## src/rtl/ram_128x21_ecc_scrubber.sv

```systemverilog
// ram_128x21_ecc_scrubber
//   Background ECC scrubber sitting in front of a two-port RAM with built-in
//   SEC/DED correction. It owns the RAM address/data/write pins. It forwards
//   client traffic unchanged and uses idle cycles to walk every address. Each
//   scrub read consumes the RAM's SB_CORRECT / DB_DETECT flags. A corrected
//   word is written back so the stored copy is clean again.
//
// Ports
//   CLK, RESETN          clock (rising edge), asynchronous active-low reset
//   scrub_en             1 = scrubbing allowed, 0 = pure pass-through
//   cl_wen/waddr/wd      client write port (always wins over the scrubber)
//   cl_ren/raddr         client read port  (always wins over the scrubber)
//   cl_rd                client read data, straight from ram_rd
//   ram_wen/waddr/wd     to RAM write pins
//   ram_raddr            to RAM read address
//   ram_rd/ram_sb/ram_db from RAM, valid the cycle after a read address
//   err_clr              clears both counters, db_flag and db_addr
//   sb_count, db_count   saturating error counters
//   db_flag, db_addr     sticky flag and address of the first double-bit error
//   pass_done            one-cycle pulse when the scrub pointer wraps to 0
//   state_dbg            current FSM state (0 WAIT,1 READ,2 CHECK,3 WB,4 ADV)
//
// Strobe protocol: cl_wen and cl_ren are single-cycle commands with no
// back-pressure. They are forwarded to the RAM in the same cycle they are
// high and are never stalled. The scrubber yields whenever either strobe is
// set. It never issues a read alongside a client write, because the RAM's
// SB/DB flags would then be ambiguous.
module ram_128x21_ecc_scrubber #(
  parameter int AW       = 7,
  parameter int DW       = 21,
  parameter int INTERVAL = 1024,
  parameter int CNT_W    = 16
) (
  input  logic             CLK,
  input  logic             RESETN,
  input  logic             scrub_en,
  input  logic             cl_wen,
  input  logic [AW-1:0]    cl_waddr,
  input  logic [DW-1:0]    cl_wd,
  input  logic             cl_ren,
  input  logic [AW-1:0]    cl_raddr,
  output logic [DW-1:0]    cl_rd,
  output logic             ram_wen,
  output logic [AW-1:0]    ram_waddr,
  output logic [DW-1:0]    ram_wd,
  output logic [AW-1:0]    ram_raddr,
  input  logic [DW-1:0]    ram_rd,
  input  logic             ram_sb,
  input  logic             ram_db,
  input  logic             err_clr,
  output logic [CNT_W-1:0] sb_count,
  output logic [CNT_W-1:0] db_count,
  output logic             db_flag,
  output logic [AW-1:0]    db_addr,
  output logic             pass_done,
  output logic [2:0]       state_dbg
);

  localparam int TW = (INTERVAL > 1) ? $clog2(INTERVAL) : 1;
  localparam logic [TW-1:0] TIMER_RELOAD = TW'(INTERVAL - 1);

  typedef enum logic [2:0] {
    ST_WAIT  = 3'd0,
    ST_READ  = 3'd1,
    ST_CHECK = 3'd2,
    ST_WB    = 3'd3,
    ST_ADV   = 3'd4
  } state_t;

  state_t        state;
  logic [AW-1:0] ptr;
  logic [TW-1:0] timer;
  logic [DW-1:0] hold_rd;

  // A client write to the word being scrubbed makes the held copy stale.
  logic cl_hit;
  logic rd_issue;
  logic wb_fire;

  assign cl_hit   = cl_wen && (cl_waddr == ptr);
  assign rd_issue = scrub_en && (state == ST_READ) && !cl_ren && !cl_wen;
  assign wb_fire  = scrub_en && (state == ST_WB) && !cl_wen;

  assign cl_rd     = ram_rd;
  assign state_dbg = state;

  // Pin mux. The read address shows the scrub pointer whenever the client
  // is not reading, so a scrub read needs no extra address register.
  always_comb begin
    ram_wen   = 1'b0;
    ram_waddr = '0;
    ram_wd    = '0;
    if (cl_wen) begin
      ram_wen   = 1'b1;
      ram_waddr = cl_waddr;
      ram_wd    = cl_wd;
    end else if (wb_fire) begin
      ram_wen   = 1'b1;
      ram_waddr = ptr;
      ram_wd    = hold_rd;
    end
    ram_raddr = cl_ren ? cl_raddr : ptr;
  end

  always_ff @(posedge CLK or negedge RESETN) begin
    if (!RESETN) begin
      state     <= ST_WAIT;
      ptr       <= '0;
      timer     <= TIMER_RELOAD;
      hold_rd   <= '0;
      sb_count  <= '0;
      db_count  <= '0;
      db_flag   <= 1'b0;
      db_addr   <= '0;
      pass_done <= 1'b0;
    end else begin
      pass_done <= 1'b0;
      if (!scrub_en) begin
        // Abandon any scan in flight; the pointer is kept so the next
        // enable resumes where this one stopped.
        state <= ST_WAIT;
        timer <= TIMER_RELOAD;
      end else begin
        unique case (state)
          ST_WAIT: begin
            if (timer == '0) state <= ST_READ;
            else             timer <= timer - 1'b1;
          end
          ST_READ: begin
            if (rd_issue) state <= ST_CHECK;
          end
          ST_CHECK: begin
            hold_rd <= ram_rd;
            if (ram_db) begin
              // Uncorrectable: nothing valid to write back.
              if (db_count != {CNT_W{1'b1}}) db_count <= db_count + 1'b1;
              if (!db_flag) begin
                db_flag <= 1'b1;
                db_addr <= ptr;
              end
              state <= ST_ADV;
            end else if (ram_sb && !cl_hit) begin
              state <= ST_WB;
            end else begin
              state <= ST_ADV;
            end
          end
          ST_WB: begin
            if (cl_hit) begin
              state <= ST_ADV;
            end else if (!cl_wen) begin
              if (sb_count != {CNT_W{1'b1}}) sb_count <= sb_count + 1'b1;
              state <= ST_ADV;
            end
          end
          ST_ADV: begin
            pass_done <= (ptr == {AW{1'b1}});
            ptr       <= ptr + 1'b1;
            timer     <= TIMER_RELOAD;
            state     <= ST_WAIT;
          end
          default: state <= ST_WAIT;
        endcase
      end
      // Clear is applied last so it overrides a same-edge increment.
      if (err_clr) begin
        sb_count <= '0;
        db_count <= '0;
        db_flag  <= 1'b0;
        db_addr  <= '0;
      end
    end
  end

endmodule

```

## config.mk

```make
export PLATFORM = ihp-sg13g2
export DESIGN_NAME = ram_128x21_ecc_scrubber
export DESIGN_NICKNAME = d
export VERILOG_FILES = /design/src/rtl/ram_128x21_ecc_scrubber.sv
export SDC_FILE = /design/constraint.sdc
export NUM_CORES = 1
export LEC_CHECK = 0
export ABC_AREA = 0
export BUFFER_PORTS_ARGS = -buffer_cell sg13g2_buf_2
export CORE_AREA = 18 18 138 141
export CTS_BUF_LIST = sg13g2_buf_8
export DETAILED_ROUTE_END_ITERATION = 10
export DIE_AREA = 0 0 156 159
export GPL_TIMING_DRIVEN = 0
export PLACE_DENSITY_LB_ADDON = 0.3
export SLEW_MARGIN = 20
export SYNTH_ARGS = -nofsm -noshare
export SYNTH_HDL_FRONTEND = slang
export SYNTH_SLANG_ARGS = --single-unit
```

## constraint.sdc

```tcl
create_clock -name CLK -period 2 [get_ports CLK]
set_input_delay 0.4 -clock CLK [delete_from_list [all_inputs] [get_ports CLK]]
set_output_delay 0.4 -clock CLK [all_outputs]
set_load 0.05 [all_outputs]
```

==> results.yml, run 1 <==
synth:
  syn-cell-area_um2: 8000
  unique_masters_post_synth: 35
  synth.ff_latch_count: 82
  synth-xor-area-share: 0.0707
  synthesis.area_per_instance_um2: 16.5
  yosys.area_share.simple: 0.202
  synth_comb_area_leader: "simple AND/OR/NAND/NOR gates"
  ys_seq_area_frac: 0.502
  cells_after_synthesis: 485
  synth-compound-area-share: 0.0749
  muxShareOfSynthArea: 0.0680
  synth.net_count: 549
  synth-warning-count: 1
critical_path:
  critical_path.top_delay_family: "buffers and inverters"
  regToRegSetupSlack_ns: 0.56
  criticalPathCategory: "reg2out"
  critPathSlowestCell: "dfrbpq_2"
  critical_path_peak_fanout: 8
  reg2regPathDepth: 6
  cp-end-kind: "output port"
  startpoint_of_the_worst_register_to_register_path: "sb_count[1]"
  cpMostUsedCell: "buf_8"
  worst_r2r_endpoint: "sb_count[3]"
  critical_path_buf_inv_count: 9
  start_kind: "flip-flop"
  critical_path_required_ns: 1.60
  worstPathArrival_ns: 1.49
  critical-path-max-stage-delay_ns: 0.19
  critical_path.cell_chain: "buf_8 > nand3b_1 > buf_2 > buf_4 > nor2_2 > buf_8 > buf_8 > buf_2 > buf_4 > a22oi_1 > inv_1 > buf_8"
clock_network:
  holdBufCountCts: 0
  cts_buffers: 17
  htree_num_levels: 4
  cts_tree: "built"
  clock_sinks: 82
  cts.path.max_buffers: 2
  path_clk_slew_ns: 0.03
  clock_latency_ns: 0.23
  clk_root_buffer_cell: "buf_8"
timing:
  grt_setup_unrepaired: "false"
  worst_slew_pin_slew_ns: 0.317
  fin_crit_sh: 0.943
  clock_skew_ns: 0.00832
  slew_viol_final: 0
  worst_case_headroom_to_the_max_slew_limit: 0.873
  fmax_mhz: 530
  fanout_violations: 1
  hold-worst-slack_ns: 0.293
  final-hold-violation-count: 0
  setup_viol: 0
  final_period_minus_worst_setup_slack_ns: 1.89
placed_design:
  gp_congestion: 0.527
  port_buffers: 162
  place.detailed.hpwl_mm: 14.8
  dpl_cell_area_um2: 9690
global_route:
  grt_first_pass_wirelength_mm: 28.5
  grt_pass1_vias: 4161
  grt_remaining_overflow: 0
  metal3_usage: 0.139
  global_route_total_usage_across_every_layer: 0.100
  grt_max_degree: 17
  gr-max-usage-layer: "Metal2"
  gr-usage-metal4: 0.00180
  metal2_usage: 0.275
  antenna_found_initial: 0
floorplanning:
  chipHeight_um: 159
  die_width_um: 156
  io_pins: 165
  placeable_area_um2: 14500
  well_tap_count: 0
  initial_core_util: 0.554
  dieArea_um2: 24800
  number_of_cell_rows: 32
drt:
  viasPerCell: 5.73
  detail_route.wl_per_cell_um: 25.9
  detailroute.via_count: 4070
  dr.first_iter.drc_count: 239
  drt_first_pass_iters: 4
  drt-total-wl_mm: 18.4
  route.antenna.remaining_nets: 0
  detail_route.drc_violations: 0
power:
  power_density_nw_per_um2: 415
  cellLeakagePower_nw: 325
  total_power_w: 0.00429
  worst_ir_drop_vdd_v: 0.00955
hold_path:
  min-delay-start: "timer[8]"
  hold_path.class: "reg2reg"
  hold_path_depth: 2
  min_to: "timer[8]"
run_status:
  status: "complete, but fails checks"
  violations: "fanout limit"
layout:
  syn_to_final_growth_pct: 29.0
  final_layout_size_suffix_gt1_frac: 0.282
  post-route-cell-area_um2: 10300
  diodes: 0
  design.final.nets: 762
flow_run:
  max_cap_violations: 0
## registers in the layout (all words and copies together) (netlist names), 3 cells and up
name       count
sb_count      16
db_count      16
ptr            7
hold_rd       21
db_addr        7
state_dbg      3
timer         10
## how the worst max path moves through the flow
| stage | cells after the start | startpoint | to |
|---|---|---|---|
| after CTS | 12 | state_dbg[1] | ram_wd[17] |
| after floorplan | 8 | state_dbg[1] | ram_waddr[4] |
| final | 12 | state_dbg[1] | ram_wd[7] |
| after global placement | 8 | cl_wen | ram_wd[18] |
| after global routing | 12 | state_dbg[1] | ram_wd[7] |
| after detailed placement | 12 | scrub_en | ram_wd[17] |
## routing by layer
layer	wire, um	up-vias
Metal1	-	2119
Metal2	10600	1865
Metal3	7120	86
Metal4	634	0
Metal5	0	-
## cells in the final DEF, fill, tap and decap left out, types with 21 or more instances in the layout
cell type	count
buf_2	159
dfrbpq_1	81
buf_1	72
inv_1	59
nor2_1	44
nand2_1	36
a22oi_1	30
mux2_1	30
buf_8	25
nor3_1	22
xnor2_1	21
## tightest hold or removal path: cells and delay by family, from the launching register on
kind | cells | cell delay (ns)
simple gates | 1 | 0.04
flops | 1 | 0.18
compound gates | 1 | 0.05
## final cells by class
cell class,instances,area [um^2]
plain buffers,52,430
fillers,679,4130
inverters,45,245
multi-input cells,306,3330
flip-flops and latches,82,4020
clock inverters,14,76.2
repair buffers,194,1830
clock buffers,17,401
## cell usage after synthesis
cell type / instances / area (um^2)
a221oi_1: 1 / 14.5
o21ai_1: 9 / 81.6
a22oi_1: 30 / 325
nor3_1: 22 / 200
nor2_2: 1 / 10.9
nand4_1: 10 / 109
or3_2: 1 / 14.5
nor2b_1: 6 / 54.4
xnor2_1: 21 / 305
nor4_1: 8 / 87.1
and4_1: 5 / 72.6
inv_1: 45 / 245
nor2b_2: 1 / 12.7
buf_2: 4 / 36.3
nand3_1: 15 / 136
or4_1: 3 / 43.5
xor2_1: 18 / 261
nand2b_1: 4 / 36.3
nand3b_1: 2 / 25.4
nor4_2: 1 / 21.8
nand2_1: 36 / 261
or2_1: 2 / 18.1
a21oi_2: 1 / 14.5
nor2_1: 44 / 319
mux2_1: 30 / 544
buf_1: 45 / 327
buf_8: 1 / 23.6
a21oi_1: 18 / 163
nor3_2: 1 / 16.3
and2_1: 7 / 63.5
dfrbpq_1: 82 / 4020
buf_4: 2 / 29.0
or2_2: 1 / 10.9
or3_1: 2 / 25.4
and3_1: 6 / 76.2
## timing repair
| item | in CTS | in global routing |
|---|---|---|
| endpoints found under the setup margin | 26 | 16 |
| gates resized for setup | 14 | 11 |
| setup buffers | 2 | 0 |
| pin swaps | 1 | 1 |
## metrics by stage
| step | TNS (ns) | setup slack (ns) | util | instances |
|---|---|---|---|---|
| 2_1_floorplan | 0 | 0.322 | - | 485 |
| 3_5_place_dp | -5.70 | -0.343 | 0.670 | 677 |
| 6_report | 0 | 0.114 | 0.714 | 710 |
| 5_1_grt | 0 | 0.00601 | 0.714 | 710 |
| 4_1_cts | 0 | 0.0176 | 0.709 | 710 |
| 3_3_place_gp | 0 | 0.111 | 0.655 | 647 |
## power by group
part | internal [W] | switching, W
registers | 0.00254 | 0.0000807
clock network | 0.000640 | 0.000444
logic | 0.000260 | 0.000324
## kinds of logic (layout without fill, tap and decap cells)
group | after synthesis | after routing
mux | 30 | 30
xor+xnor | 39 | 39
simple gates | 178 | 178
compound gates | 59 | 59
buf+inv | 97 | 322
flops | 82 | 82
Note: power is estimated with default switching activity, not from simulation.
==> inputs of run 2 (changes only) <==
--- a/config.mk
+++ b/config.mk
@@ -12,6 +12,7 @@
 export DETAILED_ROUTE_END_ITERATION = 10
 export DIE_AREA = 0 0 156 159
 export GPL_TIMING_DRIVEN = 0
+export MAX_ROUTING_LAYER = Metal4
 export PLACE_DENSITY_LB_ADDON = 0.3
 export SLEW_MARGIN = 20
 export SYNTH_ARGS = -nofsm -noshare
==> run 2 against run 1 <==
Net effect: the run still ends with fanout limit unresolved; non-clock buffer count unchanged; fmax about the same; via count about the same; worst setup slack is essentially flat; combinational power is essentially flat; flip-flop and latch count did not move; core utilization is the same; die area stayed put; critical path type unchanged; largest cell class unchanged.
==> results.yml, run 2 (synthesis results as in run 1) <==
run_status:
  status: "complete, but fails checks"
  violations: "fanout limit"
drt:
  viasPerCell: 5.73
  drt-total-wl_mm: 18.3
  detail_route.wl_per_cell_um: 25.8
  detail_route.drc_violations: 0
  drt_first_pass_iters: 4
  detailroute.via_count: 4067
  route.antenna.remaining_nets: 0
  dr.first_iter.drc_count: 273
global_route:
  antenna_found_initial: 0
  grt_remaining_overflow: 0
  grt_first_pass_wirelength_mm: 28.6
  global_route_total_usage_across_every_layer: 0.139
  grt_pass1_vias: 4199
  grt_max_degree: 17
layout:
  biggestRegsByFlops: "hold_rd (21), db_count (16), sb_count (16)"
  final_layout_size_suffix_gt1_frac: 0.282
  finish.utilization: 0.714
  design.final.nets: 762
  layout_common_cells: "buf_2, dfrbpq_1, buf_1, inv_1, nor2_1"
  fillCellCount: 679
  syn_to_final_growth_pct: 29.0
  max_ffs_per_register: 21
  diodes: 0
  layout.cells.most_common: "buf_2"
  top_register: "hold_rd"
timing:
  final-hold-violation-count: 0
  fin_crit_sh: 0.943
  worst_case_headroom_to_the_max_slew_limit: 0.873
  setup_viol: 0
  final_period_minus_worst_setup_slack_ns: 1.89
  fanout_violations: 1
  slew_viol_final: 0
  post-route-worst-setup-slack_ns: 0.113
  clock_skew_ns: 0.00619
  fmax_mhz: 530
  grt_setup_unrepaired: "false"
  hold-worst-slack_ns: 0.293
  worst_slew_pin_slew_ns: 0.319
critical_path:
  crit_start: "state_dbg[1]"
  critPathSlowestCell: "dfrbpq_2"
  critical_path_peak_fanout: 8
  criticalPathCategory: "reg2out"
  cp-end-kind: "output port"
  critical_path_required_ns: 1.60
  critical_path.cell_chain: "buf_8 > nand3b_1 > buf_2 > buf_4 > nor2_2 > buf_8 > buf_8 > buf_2 > buf_4 > a22oi_1 > inv_1 > buf_8"
  cpMostUsedCell: "buf_8"
  critical_path_buf_inv_count: 9
  critical-path-max-stage-delay_ns: 0.19
  startpoint_of_the_worst_register_to_register_path: "sb_count[1]"
  critical_path.top_delay_family: "buffers and inverters"
  worstPathArrival_ns: 1.49
  start_kind: "flip-flop"
clock_network:
  clock_sinks: 82
  holdBufCountCts: 0
  htree_num_levels: 4
  clock_latency_ns: 0.23
  cts_tree: "built"
  cts_buffers: 17
  path_clk_slew_ns: 0.03
  clk_root_buffer_cell: "buf_8"
  cts.path.max_buffers: 2
power:
  power.share.switching: 0.198
  cellLeakagePower_nw: 325
  seq_power_share: 0.611
  power.clock.fraction: 0.253
  power_density_nw_per_um2: 415
  power.net_switching_w: 0.000850
  cell_internal_pwr_w: 0.00344
  total_power_w: 0.00429
  p_comb_frac: 0.136
  worst_ir_drop_vdd_v: 0.00960
floorplanning:
  initial_core_util: 0.554
  die_width_um: 156
  well_tap_count: 0
  dieArea_um2: 24800
  placeable_area_um2: 14500
  io_pins: 165
  number_of_cell_rows: 32
  chipHeight_um: 159
placed_design:
  placement.setup.worst_slack_ns: -0.343
  place.detailed.hpwl_mm: 14.8
  port_buffers: 162
  gp_congestion: 0.659
hold_path:
  hold_path.class: "reg2reg"
  min-delay-start: "timer[8]"
flow_run:
  max_cap_violations: 0
[run 2: cell counts in the layout (fill, tap and decap cells not counted)]
Identical to the previous run, type by type.
[run 2: through the flow]
| step | cells | area (um^2) | TNS, ns |
|---|---|---|---|
| 2_1_floorplan | 485 | 8000 | 0 |
| 3_3_place_gp | 647 | 9470 | 0 |
| 3_5_place_dp | 677 | 9690 | -5.70 |
| 4_1_cts | 710 | 10200 | 0 |
| 5_1_grt | 710 | 10300 | 0 |
| 6_report | 710 | 10300 | 0 |
[run 2: worst paths after layout]
kind,to,slack (ns),cells past startpoint
hold / removal,timer[8],0.29,2
max in group asynchronous,sb_count[5],0.92,4
setup reg to reg,sb_count[3],0.57,6
hold reg to reg,timer[8],0.29,2
setup / recovery,ram_wd[7],0.11,12
min in group asynchronous,db_count[9],0.52,2
[run 2: power by group through the flow]
stage                     combinational (W)  clock [W]  sequential, W
after floorplan                    0.000364          0        0.00263
after global placement             0.000537          0        0.00263
after detailed placement           0.000563          0        0.00264
after CTS                          0.000578    0.00110        0.00262
after global routing               0.000632    0.00117        0.00263
final                              0.000584    0.00108        0.00262
[run 2: metal layers]
| metal | vias up | track usage | wire [um] |
|---|---|---|---|
| Metal5 | - | - | 0 |
| Metal4 | 0 | 0.00180 | 610 |
| Metal3 | 93 | 0.139 | 7180 |
| Metal2 | 1855 | 0.275 | 10600 |
| Metal1 | 2119 | - | - |
[run 2: repair_timing]
item | CTS | global route
gates cloned | 0 | 0
resized for setup | 14 | 11
setup buffers | 2 | 0
setup endpoints to repair | 26 | 16
pin swaps | 1 | 1
[run 2: area by class of cell]
cell class | count | area, um^2 | area share
Clock inverter | 14 | 76.2 | 0.00738
Clock buffer | 17 | 401 | 0.0388
Inverter | 45 | 245 | 0.0237
Buffer | 52 | 430 | 0.0416
Multi-Input combinational cell | 306 | 3330 | 0.323
Timing Repair Buffer | 194 | 1830 | 0.177
Sequential cell | 82 | 4020 | 0.389
[run 2: worst min-delay path, cell delays in order, from the launching register on]
cell and delay [ns]:
dfrbpq_1 0.18, a21oi_1 0.05, nor3_1 0.04
==> inputs of run 3 (changes only) <==
--- a/config.mk
+++ b/config.mk
@@ -5,12 +5,12 @@
 export SDC_FILE = /design/constraint.sdc
 export NUM_CORES = 1
 export LEC_CHECK = 0
-export ABC_AREA = 0
+export ABC_AREA = 1
 export BUFFER_PORTS_ARGS = -buffer_cell sg13g2_buf_2
-export CORE_AREA = 18 18 138 141
-export CTS_BUF_LIST = sg13g2_buf_8
+export CORE_AREA = 17 17 141 144
+export CTS_BUF_LIST = sg13g2_buf_16
 export DETAILED_ROUTE_END_ITERATION = 10
-export DIE_AREA = 0 0 156 159
+export DIE_AREA = 0 0 158 161
 export GPL_TIMING_DRIVEN = 0
 export MAX_ROUTING_LAYER = Metal4
 export PLACE_DENSITY_LB_ADDON = 0.3
==> run 3 against run 2 <==
Net effect: the run still ends with fanout limit unresolved; final area is 9.9% higher; cell count is 19% higher; clock power is 68% higher; critical path type is now in2out; largest cell class unchanged; highest routed layer unchanged.
==> results.yml, run 3 <==
timing:
  fmax_mhz: 519
  setup_total_negative_slack_ns: 0
  worst_slew_pin_slew_ns: 0.332
  clock_skew_ns: 0.00490
  setup_viol: 0
  worst_case_headroom_to_the_max_slew_limit: 0.868
  slew_viol_final: 0
  fin_crit_sh: 0.964
  fanout_violations: 1
  final_period_minus_worst_setup_slack_ns: 1.93
  final-hold-violation-count: 0
critical_path:
  startpoint_of_the_worst_register_to_register_path: "db_count[1]"
  critical_path_peak_fanout: 8
  worst_r2r_endpoint: "db_count[9]"
  regToRegSetupSlack_ns: 0.11
  critical_path_buf_inv_count: 10
  criticalPathCategory: "in2out"
  start_kind: "input port"
  critPathSlowestCell: "buf_2"
  critical_path_required_ns: 1.60
  reg2regPathDepth: 14
  cp-end-kind: "output port"
  worstPathArrival_ns: 1.53
  critical_path.cell_chain: "buf_2 > inv_1 > nor2_2 > inv_2 > nor2_2 > inv_2 > nor2_2 > inv_2 > nor2_1 > buf_2 > buf_8 > buf_8 > buf_8 > nand2_1 > o21ai_1 > buf_2"
  critical-path-max-stage-delay_ns: 0.17
  critical_path.top_delay_family: "buffers and inverters"
hold_path:
  hold_path_depth: 2
  min_to: "timer[7]"
  min-delay-start: "timer[7]"
  hold_path.class: "reg2reg"
floorplanning:
  number_of_cell_rows: 33
  well_tap_count: 0
  die_width_um: 158
  initial_core_util: 0.542
  placeable_area_um2: 15400
  dieArea_um2: 25400
  io_pins: 165
  chipHeight_um: 161
synth:
  synth-warning-count: 1
  ys_seq_area_frac: 0.481
  yosys.area_share.simple: 0.275
  synth-xor-area-share: 0.0226
  netlist_top_cells_area: "dfrbpq_1, nand2_1, inv_1, o21ai_1, mux2_1"
  synthesis.area_per_instance_um2: 14.2
  post-synth-top-count-cell: "nand2_1"
  ys_top_cells_by_count: "nand2_1, inv_1, dfrbpq_1"
  synth.ff_latch_count: 82
  synth.net_count: 652
  syn-cell-area_um2: 8340
  muxShareOfSynthArea: 0.0457
  synth_area_leader_cell: "dfrbpq_1"
  synth_top_area_frac: 0.481
  cells_after_synthesis: 588
  ys_dominant_reg_cell: "dfrbpq_1"
  synth_comb_area_leader: "simple AND/OR/NAND/NOR gates"
  synth-compound-area-share: 0.0759
  unique_masters_post_synth: 24
placed_design:
  gp_congestion: 0.620
  place.detailed.hpwl_mm: 15.8
  port_buffers: 162
layout:
  top_register: "hold_rd"
  syn_to_final_growth_pct: 36.0
  diodes: 0
  final_layout_size_suffix_gt1_frac: 0.287
  max_ffs_per_register: 21
  finish.utilization: 0.737
  biggestRegsByFlops: "hold_rd (21), db_count (16), sb_count (16)"
  design.final.nets: 898
  layout.cells.most_common: "buf_2"
  layout_common_cells: "buf_2, nand2_1, inv_1, buf_1, dfrbpq_1"
global_route:
  grt_pass1_vias: 4630
  global_route_total_usage_across_every_layer: 0.144
  antenna_found_initial: 0
  grt_first_pass_wirelength_mm: 30.7
  grt_max_degree: 17
  grt_remaining_overflow: 0
clock_network:
  cts.path.max_buffers: 2
  cts_buffers: 17
  clock_latency_ns: 0.21
  clk_root_buffer_cell: "buf_16"
  clock_sinks: 82
  holdBufCountCts: 0
  cts_tree: "built"
  htree_num_levels: 4
  path_clk_slew_ns: 0.02
power:
  cellLeakagePower_nw: 336
  worst_ir_drop_vdd_v: 0.00725
  power_density_nw_per_um2: 482
run_status:
  status: "complete, but fails checks"
  violations: "fanout limit"
drt:
  viasPerCell: 5.44
  route.antenna.remaining_nets: 0
  drt_first_pass_iters: 5
  detailroute.via_count: 4606
  detail_route.drc_violations: 0
  detail_route.wl_per_cell_um: 23.6
  dr.first_iter.drc_count: 235
  drt-total-wl_mm: 20.0
flow_run:
  max_cap_violations: 0
-- run 3: cell count changes after synthesis, sizes merged, moves of 12 or more --
cell   before  now
nand2      36  127
o21ai       9   49
xor2       18    4
a22oi      30    1
nand3      15   37
inv        45   89
xnor2      21    9
-- run 3: how the worst max path moves through the flow --
| stage | from | endpoint | slack (ns) | cells after the start |
|---|---|---|---|---|
| 5_1_grt | scrub_en | ram_wd[18] | -0.03 | 16 |
| 6_report | scrub_en | ram_wd[18] | 0.07 | 16 |
| 4_1_cts | scrub_en | ram_wd[15] | 0.01 | 16 |
| 2_1_floorplan | scrub_en | ram_waddr[0] | 0.02 | 11 |
| 3_5_place_dp | scrub_en | ram_waddr[2] | -0.42 | 15 |
| 3_3_place_gp | scrub_en | ram_wd[12] | -0.25 | 14 |
-- run 3: kinds of logic (layout without fill, tap and decap cells) --
| kind of cell | count (synthesis) | in the layout |
|---|---|---|
| AO/OA/AOI/OAI | 69 | 69 |
| XOR/XNOR | 13 | 13 |
| buffers and inverters | 131 | 389 |
| flip-flops | 82 | 82 |
| multiplexers | 21 | 21 |
| AND/OR/NAND/NOR | 272 | 272 |
-- run 3: area by class of cell --
class,instances,area (um^2)
plain buffers,42,363
flip-flops and latches,82,4030
clock inverters,14,76.2
repair buffers,227,2100
clock buffers,17,771
inverters,89,497
fillers,700,4040
multi-input cells,375,3520
-- run 3: report_power, final --
group	switching, W	total [W]	internal, W
registers	0.000125	0.00276	0.00263
clock network	0.000560	0.00181	0.00125
logic	0.000529	0.000903	0.000374
-- run 3: layer usage --
layer,wire (um),global-route usage
Metal5,0,-
Metal3,7330,0.140
Metal2,11800,0.291
Metal4,901,0.00314
-- run 3: per-stage QoR --
step / instance area [um^2] / total power [W] / setup WS [ns] / instances / hold WS [ns]
6_report: 11300 / 0.00547 / 0.0720 / 846 / 0.281
5_1_grt: 11300 / 0.00564 / -0.0339 / 846 / 0.292
4_1_cts: 11100 / 0.00545 / 0.0106 / 824 / 0.281
3_5_place_dp: 10100 / 0.00363 / -0.418 / 784 / 0.275
3_3_place_gp: 9820 / 0.00358 / -0.246 / 750 / 0.272
2_1_floorplan: 8350 / 0.00333 / 0.0155 / 588 / 0.262
-- run 3: timing repair --
item | in CTS | in global routing
resized for setup | 24 | 25
pin swaps | 7 | 14
setup endpoints to repair | 47 | 43
setup buffers | 9 | 22
-- run 3: worst register-to-register path, stage by stage, from the launching register on --
cell and delay, ns:
dfrbpq_1 0.22, nand2_2 0.10, nor3_2 0.13, nand4_1 0.19, nor3_2 0.15, nand4_1 0.12
buf_2 0.11, nor3_2 0.11, nand3_1 0.13, nand2_2 0.09, nand2_2 0.08, buf_8 0.09
buf_2 0.14, nand2_2 0.06, nand2_2 0.04
